**config.mk**
```make
export PLATFORM = asap7
export DESIGN_NAME = polyphonic_tone_pwm
export DESIGN_NICKNAME = d
export VERILOG_FILES = /design/src/rtl/polyphonic_tone_pwm.sv
export SDC_FILE = /design/constraint.sdc
export NUM_CORES = 1
export LEC_CHECK = 0
export BUFFER_PORTS_ARGS = -buffer_cell BUFx2_ASAP7_75t_R
export CORE_MARGIN = 1
export CORE_UTILIZATION = 45
export CORNER = WC
export DETAILED_ROUTE_END_ITERATION = 6
export MAX_ROUTING_LAYER = M5
export PLACE_DENSITY = 0.68
export SYNTH_ARGS = -nofsm -noshare
export SYNTH_HDL_FRONTEND = slang
export SYNTH_SLANG_ARGS = --single-unit
```
**constraint.sdc**
```tcl
# times in ps, capacitances in fF
create_clock -name clock_12_mhz -period 822 [get_ports clock_12_mhz]
set_input_delay 164.4 -clock clock_12_mhz [delete_from_list [all_inputs] [get_ports clock_12_mhz]]
set_output_delay 164.4 -clock clock_12_mhz [all_outputs]
set_load 5 [all_outputs]
```
**src/rtl/polyphonic_tone_pwm.sv**
```systemverilog
// rtl/polyphonic_tone_pwm.sv - multi-channel square-wave tone generator with ASR envelopes and PWM mixer
`timescale 1ns/1ps
module polyphonic_tone_pwm #(
  parameter int CHANNELS        = 3,
  parameter int HALF_PERIOD_W   = 16,
  parameter int VOLUME_W        = 4,
  parameter int ENV_STEP_CYCLES = 12000
) (
  input  logic                              clock_12_mhz,
  input  logic                              reset_n,
  input  logic [CHANNELS-1:0]               gate,
  input  logic [CHANNELS*HALF_PERIOD_W-1:0] half_period,
  input  logic [CHANNELS*VOLUME_W-1:0]      volume,
  output logic [CHANNELS-1:0]               square,
  output logic [CHANNELS-1:0]               active,
  output logic                              pwm_out
);
  localparam int SUM_W = VOLUME_W + 3;
  localparam int PRE_W = (ENV_STEP_CYCLES > 1) ? $clog2(ENV_STEP_CYCLES) : 1;
  localparam logic [PRE_W-1:0] PRE_LAST = PRE_W'(ENV_STEP_CYCLES - 1);

  typedef enum logic [1:0] {S_IDLE, S_ATTACK, S_SUSTAIN, S_RELEASE} env_state_t;

  env_state_t                              r_state [CHANNELS];
  logic [CHANNELS-1:0][VOLUME_W-1:0]       r_env;
  logic [CHANNELS-1:0][HALF_PERIOD_W-1:0]  r_half;
  logic [CHANNELS-1:0][HALF_PERIOD_W-1:0]  r_count;
  logic [CHANNELS-1:0]                     r_square;
  logic [PRE_W-1:0]                        r_prescale;
  logic [SUM_W-1:0]                        r_pwm_count;
  logic [SUM_W-1:0]                        r_latched_sum;
  logic                                    r_pwm_out;

  logic [CHANNELS-1:0][HALF_PERIOD_W-1:0]  w_half_in;
  logic [CHANNELS-1:0][HALF_PERIOD_W-1:0]  w_half_eff;
  logic [CHANNELS-1:0][VOLUME_W-1:0]       w_vol;
  logic [CHANNELS-1:0]                     w_release_done;
  logic                                    w_env_tick;
  logic [SUM_W-1:0]                        w_sum;
  logic [SUM_W-1:0]                        w_frame_sum;

  assign w_half_in  = half_period;
  assign w_vol      = volume;
  assign w_env_tick = (r_prescale == PRE_LAST);

  // A silent channel (latched H = 0) follows the live pitch so a new H starts immediately.
  always_comb begin
    w_half_eff     = '0;
    w_release_done = '0;
    active         = '0;
    for (int i = 0; i < CHANNELS; i++) begin
      w_half_eff[i]     = (r_half[i] == '0) ? w_half_in[i] : r_half[i];
      w_release_done[i] = (r_state[i] == S_RELEASE) && !gate[i] && w_env_tick && (r_env[i] == '0);
      active[i]         = (r_state[i] != S_IDLE);
    end
  end

  always_ff @(posedge clock_12_mhz or negedge reset_n) begin
    if (!reset_n)        r_prescale <= '0;
    else if (w_env_tick) r_prescale <= '0;
    else                 r_prescale <= r_prescale + 1'b1;
  end

  // Gate edges take priority over envelope ticks in every state.
  always_ff @(posedge clock_12_mhz or negedge reset_n) begin
    if (!reset_n) begin
      for (int i = 0; i < CHANNELS; i++) r_state[i] <= S_IDLE;
      r_env <= '0;
    end else begin
      for (int i = 0; i < CHANNELS; i++) begin
        case (r_state[i])
          S_IDLE: begin
            r_env[i] <= '0;
            if (gate[i]) r_state[i] <= S_ATTACK;
          end
          S_ATTACK: begin
            if (!gate[i]) r_state[i] <= S_RELEASE;
            else if (w_env_tick) begin
              if (r_env[i] >= w_vol[i]) begin
                r_env[i]   <= w_vol[i];
                r_state[i] <= S_SUSTAIN;
              end else begin
                r_env[i] <= r_env[i] + 1'b1;
              end
            end
          end
          S_SUSTAIN: begin
            if (!gate[i]) r_state[i] <= S_RELEASE;
            else          r_env[i]   <= w_vol[i];
          end
          S_RELEASE: begin
            if (gate[i]) r_state[i] <= S_ATTACK;
            else if (w_env_tick) begin
              if (r_env[i] == '0) r_state[i] <= S_IDLE;
              else                r_env[i]   <= r_env[i] - 1'b1;
            end
          end
          default: r_state[i] <= S_IDLE;
        endcase
      end
    end
  end

  always_ff @(posedge clock_12_mhz or negedge reset_n) begin
    if (!reset_n) begin
      r_half   <= '0;
      r_count  <= '0;
      r_square <= '0;
    end else begin
      for (int i = 0; i < CHANNELS; i++) begin
        if ((r_state[i] == S_IDLE) || w_release_done[i]) begin
          r_count[i]  <= '0;
          r_square[i] <= 1'b0;
          r_half[i]   <= gate[i] ? w_half_in[i] : '0;
        end else if (w_half_eff[i] == '0) begin
          r_count[i]  <= '0;
          r_square[i] <= 1'b0;
        end else if (r_count[i] == (w_half_eff[i] - 1'b1)) begin
          r_count[i]  <= '0;
          r_square[i] <= ~r_square[i];
          r_half[i]   <= w_half_in[i];
        end else begin
          r_count[i] <= r_count[i] + 1'b1;
        end
      end
    end
  end

  always_comb begin
    w_sum = '0;
    for (int i = 0; i < CHANNELS; i++) begin
      if (r_square[i]) w_sum = w_sum + SUM_W'(r_env[i]);
    end
  end

  // The mix level only changes at frame start so each PWM frame has one clean duty.
  assign w_frame_sum = (r_pwm_count == '0) ? w_sum : r_latched_sum;

  always_ff @(posedge clock_12_mhz or negedge reset_n) begin
    if (!reset_n) begin
      r_pwm_count   <= '0;
      r_latched_sum <= '0;
      r_pwm_out     <= 1'b0;
    end else begin
      r_pwm_count   <= r_pwm_count + 1'b1;
      r_latched_sum <= w_frame_sum;
      r_pwm_out     <= (r_pwm_count < w_frame_sum);
    end
  end

  assign square  = r_square;
  assign pwm_out = r_pwm_out;
endmodule
```
---- Word level (Yosys, flattened, before mapping) ----
Cells that the tools add are included.
cells by class
  $add $sub $neg .......................... 16
  order comparisons ....................... 4
  equality and inequality tests ........... 52
  multiplexer cells ....................... 89
  bitwise logic cells ..................... 3
  reduce and logical (&&, ||, !) cells .... 46
operator list
  operator                 count
  $mux W16                 24
  $logic_not A16 Y1        6
  $mux W4                  22
  $ne A2 B2 Y1 const B     27
  $add A16 B1 Y16 const B  3
  $eq A16 B16 Y1           3
  $mux W2                  24
  $pmux W4 S4              3
  $sub A16 B1 Y16 const B  3
  $reduce_and A6 Y1        6
  $ne A3 B3 Y1 const B     9
  $pmux W2 S4              3
  $mux W7                  3
  $add A14 B1 Y14 const B  1
  $eq A14 B14 Y1 const B   1
  $mux W14                 1
  $add A4 B1 Y4 const B    3
  $eq A2 B2 Y1 const B     6
  $ge A4 B4 Y1             3
  $logic_not A4 Y1         3
  $reduce_bool A2 Y1       6
  $sub A4 B1 Y4 const B    3
  $logic_and A1 B1 Y1      9
  $mux W1                  9
  other kinds (13)         29
storage, ports and cells
  flip-flop bits (word level) ............. 146
  input bits .............................. 65

---- Depth between registers and ports, before layout ----
Gate-level depths: netlist of run 1.
  depth in word-level cells ............... 7
  depth in mapped cells ................... 19
  mapped depth without buffers ............ 17

---- Worst setup path after synthesis of run 1 ----
No wires, ideal clock.
  path kind ............................... register to register
  start ................................... register r_env[0] (netlist name)
  end ..................................... register r_pwm_out, in the netlist pwm_out
  library setup time ...................... 11.9 ps
  arrival ................................. 838.6 ps
  data required time ...................... 810.1 ps
  path slack .............................. -28.5 ps
  stages on the path, launching flop included .. 20
  buffers on the path ..................... 2
  period minus slack after synthesis ...... 850.5 ps
  cell sequence ........................... DFFASRHQNx1 BUFx2 OR3x1 FAx1 INVx1 FAx1 INVx1 FAx1 NAND2x1 OA21x2 FAx1 AND4x1 AO21x1 BUFx2 OR2x2 OA21x2 AO32x1 AO21x1 OA21x2 AO21x1
on the way
  cells in the longest elaborated chain, start to end .. 7
RTL lines
  what                             line  text
  start, declared                  25    logic [CHANNELS-1:0][VOLUME_W-1:0] r_env;
  start signal, assigned by index  80    r_env[i] <= w_vol[i];
  start signal, assigned by index  83    r_env[i] <= r_env[i] + 1'b1;
  start signal, assigned by index  89    else r_env[i] <= w_vol[i];
  $mux W4 *                        132   if (r_square[i]) w_sum = w_sum + SUM_W'(r_env[i]);
  $add A4 B4 Y5                    132
  $mux W7 *                        132
  $add A7 B4 Y7 *                  132
  $mux W7 *                        132
  $mux W7 *                        137   assign w_frame_sum = (r_pwm_count == '0) ? w_sum : r_latched_sum;
  named net w_frame_sum[5]         40    logic [SUM_W-1:0] w_frame_sum;
  $lt A7 B7 Y1 *                   147   r_pwm_out <= (r_pwm_count < w_frame_sum);
  end signal, assigned             147
  end, declared                    32    logic r_pwm_out;
Mark *: on every way through the listed nets, which the timed path passes. The rest lies on a longest branch.
A chain may end at the register's enable or synchronous reset.

---- Worst setup path in the final report of run 1 ----
  start ................................... register r_square[0], in the netlist square[0]
  end ..................................... register r_pwm_out, in the netlist pwm_out
on the way
  cells in the longest elaborated chain, start to end .. 7
RTL lines
  what                             line  text
  start, declared                  28    logic [CHANNELS-1:0] r_square;
  start signal, assigned by index  120   r_square[i] <= ~r_square[i];
  $mux W4 *                        132
  $add A4 B4 Y5                    132
  $mux W7 *                        132
  $add A7 B4 Y7                    132
  $mux W7 *                        132
  $mux W7 *                        137
  named net w_frame_sum[4]         40
  $lt A7 B7 Y1 *                   147
Marked as above.

==> results of run 1 <==
cell families (layout without fill, tap and decap cells):
group                      after synthesis  count (layout)  share of synthesized area [%]
xor gates and xnor gates                92              92                           9.24
adders and majority gates               17              17                           1.67
DFF                                    146             146                           34.6
other                                    1             146                         0.0273
and+or+nand+nor                        515             515                           30.3
buffers and inverters                  178             233                           6.84
AOI/OAI and AO/OA                      242             242                           17.3
cells in the final DEF, fill, tap and decap left out, types with 40 or more instances in the layout:
cell type and count:
NOR2x1 42, AO32x1 40, TIEHIx1 146, INVx1 98, AND2x2 52, BUFx2 98, DFFASRHQNx1 146, OR3x1 82
OR2x2 56, XOR2x2 40, XNOR2x2 50, AO21x1 61, NAND2x1 83, AND3x1 92
registers in the layout, indices dropped and copies added, names as in the netlist:
name / cells
r_pwm_count: 7
pwm_out: 1
r_count: 48
r_env: 12
r_half: 48
r_latched_sum: 7
r_state: 6
r_prescale: 14
square: 3
cell usage after synthesis, drive strengths merged, types with 7 or more instances:
cell type	instances	share of area [%]
AO32	40	2.9
OR2	56	3.1
INV	98	2.7
AO31	7	1.0
OR4	14	0.89
OR3	83	4.5
AND4	39	2.5
AND5	26	1.9
AND3	92	5.0
BUF	80	4.2
OA211	18	1.3
NOR2	42	2.3
AOI21	25	1.8
MAJ	11	0.90
NAND2	83	4.5
XNOR2	51	5.1
AO21	69	3.8
XOR2	41	4.1
AND2	53	2.9
OA21	39	2.5
OAI21	19	1.4
DFFASRHQN	146	35
NOR3	20	2.1
area by class of cell:
type                       count  area (um2)  share of cell area [%]
clock buffer                  19        3.75                    2.12
clock inverter                13        1.44                   0.817
inverter                      98        4.29                    2.43
multi-input combinational    866        93.7                    53.1
sequential                   146        55.3                    31.3
tap                          138        4.02                    2.28
tie                          146        6.39                    3.62
timing repair buffer         103        7.67                    4.34
where the power goes:
| group | internal, mW | switching, mW |
|---|---|---|
| Clock | 0.0814 | 0.0723 |
| Sequential | 0.184 | 0.0531 |
| Combinational | 0.321 | 0.299 |
| Total | 0.586 | 0.424 |
stage by stage:
step                      setup TNS [ps]  total power, mW  instances  utilization (%)
after CTS                              0             1.01       1527             50.4
final                                  0             1.01       1529             50.5
after floorplan                    -15.4            0.812       1336                -
after global routing               -14.6             1.05       1529             50.5
after detailed placement               0            0.857       1495             48.9
after global placement                 0            0.852       1495             48.9
per-layer routing:
metal  routed length, um  part of all wire [%]  global-route usage [%]
M7                     0                     0                       -
M4                   255                   8.1                    2.02
M2                  1270                    40                    21.2
M6                     0                     0                       -
M5                    53                   1.7                    1.71
M3                  1560                    50                    17.7
worst max-delay path: cells and delay by family (launching register included):
family	cells	cell delay (ps)
and+or+nand+nor	3	146
adders and majority gates	4	188
buffers and inverters	2	57
DFF	1	111
AOI/OAI and AO/OA	8	284
what timing repair did:
| item | CTS | global route |
|---|---|---|
| endpoints found under the setup margin | 0 | 5 |
| endpoints found under the hold margin | 0 | 0 |
| gates resized for setup | 0 | 1 |
| setup buffers | 0 | 2 |
worst max path at each step:
stage,from,end,slack [ps],depth (start not counted)
after floorplan,r_env[0],pwm_out,-15,19
after global routing,square[0],pwm_out,-15,17
after CTS,square[0],pwm_out,3,17
after detailed placement,square[0],pwm_out,16,17
after global placement,square[0],pwm_out,26,17
final,square[0],pwm_out,23,17
==> qor.csv, run 1 <==
stage,metric,value,unit
run_status,status,"complete, no violations",
global_route,largest net degree at the start of global routing,76,
clocking,clk root buf,BUFx4,
synth,asr flop ratio synth,100,%
timing,final setup fails,0,
timing,Final period util,97.3,%
synth,syn avg cell area,0.134,um2
routing,vias per cell,7.60,
setup_path,crit path capture type,register,
timing,Worst Hold Margin,52.8,ps
clocking,Longest Clk Path Bufs,2,
setup_path,worst r2r dst,pwm_out,
timing,Final Max Slew Viols,0,
finish,# diodes,0,
synth,Mapped Area,160,um2
run,MaxCap Viol Count,0,
place,I/O Buffers,71,
global_route,vias in the first global route,10400,
clocking,clk slew on worst S/H paths,26,ps
setup_path,max incr delay on CP,111,ps
floorplan,Rows,69,
clocking,clock latency on the worst-skew pair,128,ps
timing,RSZ-0062 raised after global routing,yes,
clocking,H-tree levels,4,
routing,"antenna viol nets, final",0,
place,Post-Place Cell Area,171,um2
routing,Avg WL per Cell,2.05,um
routing,drt drc,0,
timing,fmax,1250,MHz
floorplan,Die X,20.9,um
routing,Vias,11600,
setup_path,origin of the critical flop-to-flop path,square[0],
synth,Main synth FF type,DFFASRHQNx1,
synth,Synth warnings,1,
place,worst slack at placement,15.6,ps
synth,Mapped Cells,1191,
floorplan,Top Ports,72,
setup_path,critical path cell sequence,"OR3x1, FAx1, INVx1, FAx1, NAND2x1, OA21x2, FAx1, INVx1, FAx1, AND4x1, OA21x2, AOI21x1, OA21x2, AO32x1, AO21x1, OA21x2, AO21x1",
setup_path,CP max FO,5,
clocking,CTS tree,done,
power,Leakage Power,1780,nW
setup_path,R2R setup slack,23,ps
finish,FILL cells,1811,
floorplan,Core Area,350,um2
timing,Max-slew headroom,37.5,%
setup_path,crit path kind,reg2reg,
setup_path,critical path launch point type,register,
setup_path,Critical-path top delay cell,DFFASRHQNx1,
synth,Netlist cell types,48,
finish,synth-to-layout area growth,10.4,%
floorplan,Initial Util,45.7,%
setup_path,worst endpoint data arrival time,915,ps
timing,clk_skew,9.22,ps
finish,fin area,177,um2
routing,Pre-Repair DR Iteration Count,4,
synth,"FF+latch count, synth",146,
synth,"Seq/Total Area, Yosys",34.6,%
global_route,first-pass GRT wire length,5020,um
finish,share of layout cells above drive strength 1,30.8,%
clocking,CTS hold repair buffers,0,
power,pwr dens,5730,nW/um2
setup_path,Worst EP required,937,ps
floorplan,Chip Height,20.9,um
timing,Setup WS post-layout,22.5,ps
timing,Slew @ Worst Pin,200,ps
power,VDD IR-drop max,2.02,mV
clocking,Sink Count,146,
routing,final WL,3140,um
place,Post-DP HPWL,2380,um
global_route,total global-route track usage,11.4,%
timing,Fin. Hold Viols,0,
place,gpl congestion,0.630,
global_route,total congestion overflow,0,
timing,fin crit period,799,ps
routing,1st-iter DRT viols,326,
finish,Final nets,1449,
worst_hold_path,worst min path class,in2async,
floorplan,Die ar.,435,um2
setup_path,FF-to-FF path depth,17,
clocking,TritonCTS Buffers,17,
Power figures use the tool's default switching activity.
==> run 2: changes to the inputs <==
CTS_BUF_LIST = BUFx8_ASAP7_75t_R   (was unset)
==> qor.csv, run 2 (synthesis gave the netlist of run 1 again) <==
stage,metric,value,unit,change
run_status,status,"complete, no violations",,
timing,Slew @ Worst Pin,197,ps,-3.45 ps
timing,setup tns final,0,ps,unchanged
clocking,CTS hold repair buffers,0,,unchanged
global_route,largest net degree at the start of global routing,76,,unchanged
floorplan,Die ar.,435,um2,unchanged
place,gpl congestion,0.630,,unchanged
timing,RSZ-0062 raised after global routing,yes,,
setup_path,origin of the critical flop-to-flop path,square[0],,
finish,# diodes,0,,unchanged
clocking,H-tree levels,4,,unchanged
place,Post-Place Cell Area,171,um2,unchanged
setup_path,worst r2r dst,pwm_out,,
floorplan,Chip Height,20.9,um,unchanged
finish,FILL cells,1807,,-0.22%
global_route,first-pass GRT wire length,5030,um,+0.14%
clocking,CTS tree,done,,
setup_path,CP Launch Point,square[0],,
routing,vias per cell,7.52,,-0.96%
finish,biggest regs,"r_count: 48 flops, r_half: 48 flops, r_prescale: 14 flops",,
clocking,TritonCTS Buffers,17,,unchanged
timing,fmax,1260,MHz,+0.34%
routing,Vias,11500,,-0.96%
routing,final WL,3150,um,+0.13%
finish,most frequent cells in the layout,"DFFASRHQNx1, TIEHIx1, INVx1, BUFx2, AND3x1",,
timing,Max-slew headroom,38.6,%,+1.1 points
finish,Final Non-Filler Cells,1529,,unchanged
place,Post-DP HPWL,2380,um,unchanged
power,VDD IR-drop max,1.83,mV,-9.5%
setup_path,CP max FO,5,,unchanged
power,Leakage Power,1760,nW,-0.95%
finish,fin util,50.3,%,-0.15 points
finish,fin area,176,um2,-0.31%
timing,fin crit period,797,ps,-2.71 ps
run,MaxCap Viol Count,0,,unchanged
setup_path,FF-to-FF path depth,17,,unchanged
worst_hold_path,worst min path class,reg2reg,,
routing,"antenna viol nets, final",0,,unchanged
routing,1st-iter DRT viols,339,,+4.0%
timing,Final Max Slew Viols,0,,unchanged
floorplan,Top Ports,72,,unchanged
setup_path,max incr delay on CP,112,ps,about the same
floorplan,Rows,69,,unchanged
clocking,clk slew on worst S/H paths,27,ps,about the same
setup_path,critical path launch point type,register,,
clocking,clock latency on the worst-skew pair,95,ps,-34 ps
setup_path,Critical-path top delay cell,DFFASRHQNx1,,
place,worst slack at placement,15.6,ps,unchanged
power,total chip power,0.994,mW,-1.8%
floorplan,Core Area,350,um2,unchanged
setup_path,worst endpoint data arrival time,881,ps,-34 ps
finish,synth-to-layout area growth,10.0,%,
timing,clk_skew,7.26,ps,-1.95 ps
setup_path,Worst EP required,906,ps,-31 ps
finish,share of layout cells above drive strength 1,30.8,%,unchanged
global_route,vias in the first global route,10400,,unchanged
clocking,clk root buf,BUFx8,,
setup_path,crit path kind,reg2reg,,
place,I/O Buffers,71,,unchanged
global_route,total global-route track usage,11.4,%,+0.019 points
timing,Fin. Hold Viols,0,,unchanged
setup_path,Setup crit end,pwm_out,,
routing,Pre-Repair DR Iteration Count,4,,unchanged
floorplan,Initial Util,45.7,%,unchanged
setup_path,critical path cell sequence,"OR3x1, FAx1, INVx1, FAx1, NAND2x1, OA21x2, FAx1, INVx1, FAx1, AND4x1, OA21x2, AOI21x1, OA21x2, AO32x1, AO21x1, OA21x2, AO21x1",,
timing,final setup fails,0,,unchanged
power,pwr dens,5640,nW/um2,-1.5%
global_route,total congestion overflow,0,,unchanged
routing,Avg WL per Cell,2.06,um,+0.13%
setup_path,crit path capture type,register,,
routing,drt drc,0,,unchanged
place,dpl cells,1495,,unchanged
timing,Final period util,96.9,%,-0.33 points
timing,Worst Hold Margin,83.4,ps,+30.6 ps
clocking,Longest Clk Path Bufs,2,,unchanged
clocking,Sink Count,146,,unchanged
timing,Setup WS post-layout,25.2,ps,+2.71 ps
finish,Final nets,1449,,unchanged
setup_path,R2R setup slack,25,ps,+3 ps
floorplan,Die X,20.9,um,unchanged
## run 2: how the worst min path moves through the flow
stage | start | to | slack, ps | cells after the start
2_1_floorplan | r_latched_sum[4] | r_latched_sum[4] | 79 | 1
3_3_place_gp | r_latched_sum[1] | r_latched_sum[1] | 82 | 1
3_5_place_dp | r_latched_sum[4] | r_latched_sum[4] | 82 | 1
4_1_cts | r_latched_sum[4] | r_latched_sum[4] | 83 | 1
5_1_grt | reset_n | r_half[11] | 82 | 1
6_report | r_latched_sum[4] | r_latched_sum[4] | 83 | 1
## run 2: power by group
part / switching [mW] / leakage [nW] / internal, mW
Combinational: 0.299 / 1380 / 0.321
Clock: 0.0700 / 80.7 / 0.0652
Sequential: 0.0531 / 303 / 0.184
Total: 0.422 / 1760 / 0.570
## run 2: final cells by class
type	instances	area [um2]	area share, %
tie cells	146	6.39	3.63
flip-flops and latches	146	55.3	31.4
clock inverters	14	1.50	0.853
clock buffers	18	3.15	1.79
repair buffers	103	7.67	4.35
inverters	98	4.29	2.43
multi-input cells	866	93.7	53.2
well taps	138	4.02	2.28
## run 2: critical path: cells and delay by family (launching register included)
| kind | cells | cell delay, ps |
|---|---|---|
| AO/OA/AOI/OAI | 8 | 284 |
| adder cells (fa/ha/maj) | 4 | 187 |
| AND/OR/NAND/NOR | 3 | 146 |
| flip-flops | 1 | 112 |
| buffers and inverters | 2 | 57 |
## run 2: metal layers
layer / routed length [um] / vias to the layer above / GRT usage (%)
M1: - / 4404 / -
M2: 1280 / 6516 / 21.2
M3: 1570 / 534 / 17.7
M4: 243 / 50 / 2.04
M5: 54 / 0 / 1.74
M6: 0 / 0 / -
M7: 0 / - / -
## run 2: timing repair
item | CTS | global route
setup buffers | 0 | 2
setup endpoints to repair | 0 | 2
gates resized for setup | 0 | 1
==> run 3: changes to the inputs <==
CORE_UTILIZATION = 50   (was 45)
PLACE_DENSITY = 0.74   (was 0.68)
==> qor.csv, run 3 (synthesis gave the netlist of run 1 again) <==
stage,metric,value,unit,change
global_route,first-pass GRT wire length,4990,um,-0.68%
setup_path,crit path kind,reg2reg,,
clocking,clock latency on the worst-skew pair,96,ps,about the same
place,Post-DP HPWL,2380,um,+0.24%
routing,DRT M2 WL,1190,um,-7.0%
finish,fin util,56.3,%,+6.0 points
run_status,status,"complete, no violations",,
timing,Max-slew headroom,41.1,%,+2.5 points
setup_path,worst endpoint data arrival time,876,ps,-5 ps
global_route,total global-route track usage,12.6,%,+1.2 points
clocking,CTS hold repair buffers,0,,unchanged
power,Leakage Power,1770,nW,+0.24%
power,pwr dens,5630,nW/um2,-0.29%
finish,most frequent cells in the layout,"DFFASRHQNx1, TIEHIx1, BUFx2",,
floorplan,Die ar.,396,um2,-9.1%
place,gpl congestion,0.625,,-0.68%
finish,fin area,176,um2,about the same
routing,Pre-Repair DR Iteration Count,4,,unchanged
timing,fin crit period,792,ps,-5.13 ps
routing,Avg WL per Cell,2.02,um,-1.6%
setup_path,Worst EP required,907,ps,about the same
clocking,Sink Count,146,,unchanged
setup_path,CP max FO,4,,-1
floorplan,Core Area,313,um2,-11%
place,dpl cells,1497,,+0.13%
timing,final setup fails,0,,unchanged
setup_path,FF-to-FF path depth,17,,unchanged
floorplan,Chip Height,19.9,um,-4.6%
place,I/O Buffers,71,,unchanged
routing,drt drc,0,,unchanged
floorplan,Die X,19.9,um,-4.6%
setup_path,R2R setup slack,30,ps,+5 ps
clocking,Setup Buffers After CTS,0,,unchanged
global_route,largest net degree at the start of global routing,66,,-13%
timing,setup tns final,0,ps,unchanged
timing,Final Max Slew Viols,0,,unchanged
timing,Setup WS post-layout,30.3,ps,+5.13 ps
timing,Worst Hold Margin,76.3,ps,-7.15 ps
routing,"antenna viol nets, final",0,,unchanged
clocking,cts repair resizes,0,,unchanged
finish,# diodes,0,,unchanged
routing,final WL,3100,um,-1.6%
setup_path,critical path launch point type,register,,
global_route,vias in the first global route,10500,,+1.2%
routing,Vias,11700,,+1.5%
timing,Slew @ Worst Pin,189,ps,-8.06 ps
routing,1st-iter DRT viols,360,,+6.2%
floorplan,Top Ports,72,,unchanged
routing,DR WL M4,275,um,+13%
finish,Final Non-Filler Cells,1529,,unchanged
timing,Fin. Hold Viols,0,,unchanged
setup_path,origin of the critical flop-to-flop path,square[0],,
worst_hold_path,worst min path class,in2async,,
clocking,TritonCTS Buffers,17,,unchanged
finish,biggest regs,"r_count: 48 flops, r_half: 48 flops, r_prescale: 14 flops",,
clocking,clk root buf,BUFx8,,
finish,synth-to-layout area growth,9.99,%,about the same
setup_path,crit path capture type,register,,
clocking,H-tree levels,4,,unchanged
timing,RSZ-0062 raised after global routing,no,,
power,total chip power,0.991,mW,-0.32%
timing,clk_skew,8.26,ps,+0.996 ps
finish,share of layout cells above drive strength 1,31.0,%,+0.18 points
floorplan,Rows,65,,-5.8%
place,Post-Place Cell Area,172,um2,+0.31%
setup_path,worst r2r dst,pwm_out,,
timing,fmax,1260,MHz,+0.65%
clocking,CTS tree,done,,
floorplan,Initial Util,51.2,%,+5.5 points
clocking,Longest Clk Path Bufs,2,,unchanged
finish,Final nets,1457,,+0.55%
power,VDD IR-drop max,1.92,mV,+4.9%
clocking,clk slew on worst S/H paths,26,ps,about the same
timing,Final period util,96.3,%,-0.62 points
run,MaxCap Viol Count,0,,unchanged
place,worst slack at placement,24.0,ps,+8.42 ps
global_route,total congestion overflow,0,,unchanged
routing,vias per cell,7.64,,+1.5%
routing,DR WL M3,1550,um,-0.89%
## run 3: final cells by class
class                      instances  area (um2)
fill                            1628         137
multi-input combinational        866        93.7
sequential                       146        55.3
timing repair buffer             111        8.27
tie                              146        6.39
inverter                          98        4.29
tap                              130        3.79
clock buffer                      18        3.15
clock inverter                    14        1.11
## run 3: power by group
| group | total, mW | internal, mW | switching [mW] |
|---|---|---|---|
| Clock | 0.130 | 0.0636 | 0.0664 |
| Combinational | 0.626 | 0.323 | 0.302 |
| Sequential | 0.235 | 0.184 | 0.0501 |
| Total | 0.991 | 0.571 | 0.418 |
## run 3: layer usage
metal | GRT usage (%) | share of wire [%] | vias up
M7 | - | 0 | -
M6 | - | 0 | 0
M5 | 2.37 | 2.5 | 0
M4 | 2.13 | 8.9 | 73
M3 | 19.7 | 50 | 635
M2 | 22.8 | 38 | 6553
M1 | - | - | 4420
## run 3: critical path, cell delays in order, from the launching register on
cell and delay (ps):
DFFASRHQNx1 106, OR3x1 59, FAx1 34, INVx1 28, FAx1 36, INVx1 32
FAx1 88, NAND2x1 26, OA21x2 41, FAx1 38, AND4x1 43, AO21x1 35
OR2x2 38, OA21x2 28, AO32x1 44, AO21x1 38, OA21x2 37, AO21x1 32
## run 3: worst max-delay path by stage
stage                          from  endpoint  slack (ps)  cells past startpoint
after floorplan            r_env[0]   pwm_out         -15                     19
after global placement    square[0]   pwm_out          39                     17
after detailed placement  square[0]   pwm_out          24                     17
after CTS                 square[0]   pwm_out          19                     17
after global routing      square[0]   pwm_out           4                     17
final                     square[0]   pwm_out          30                     17
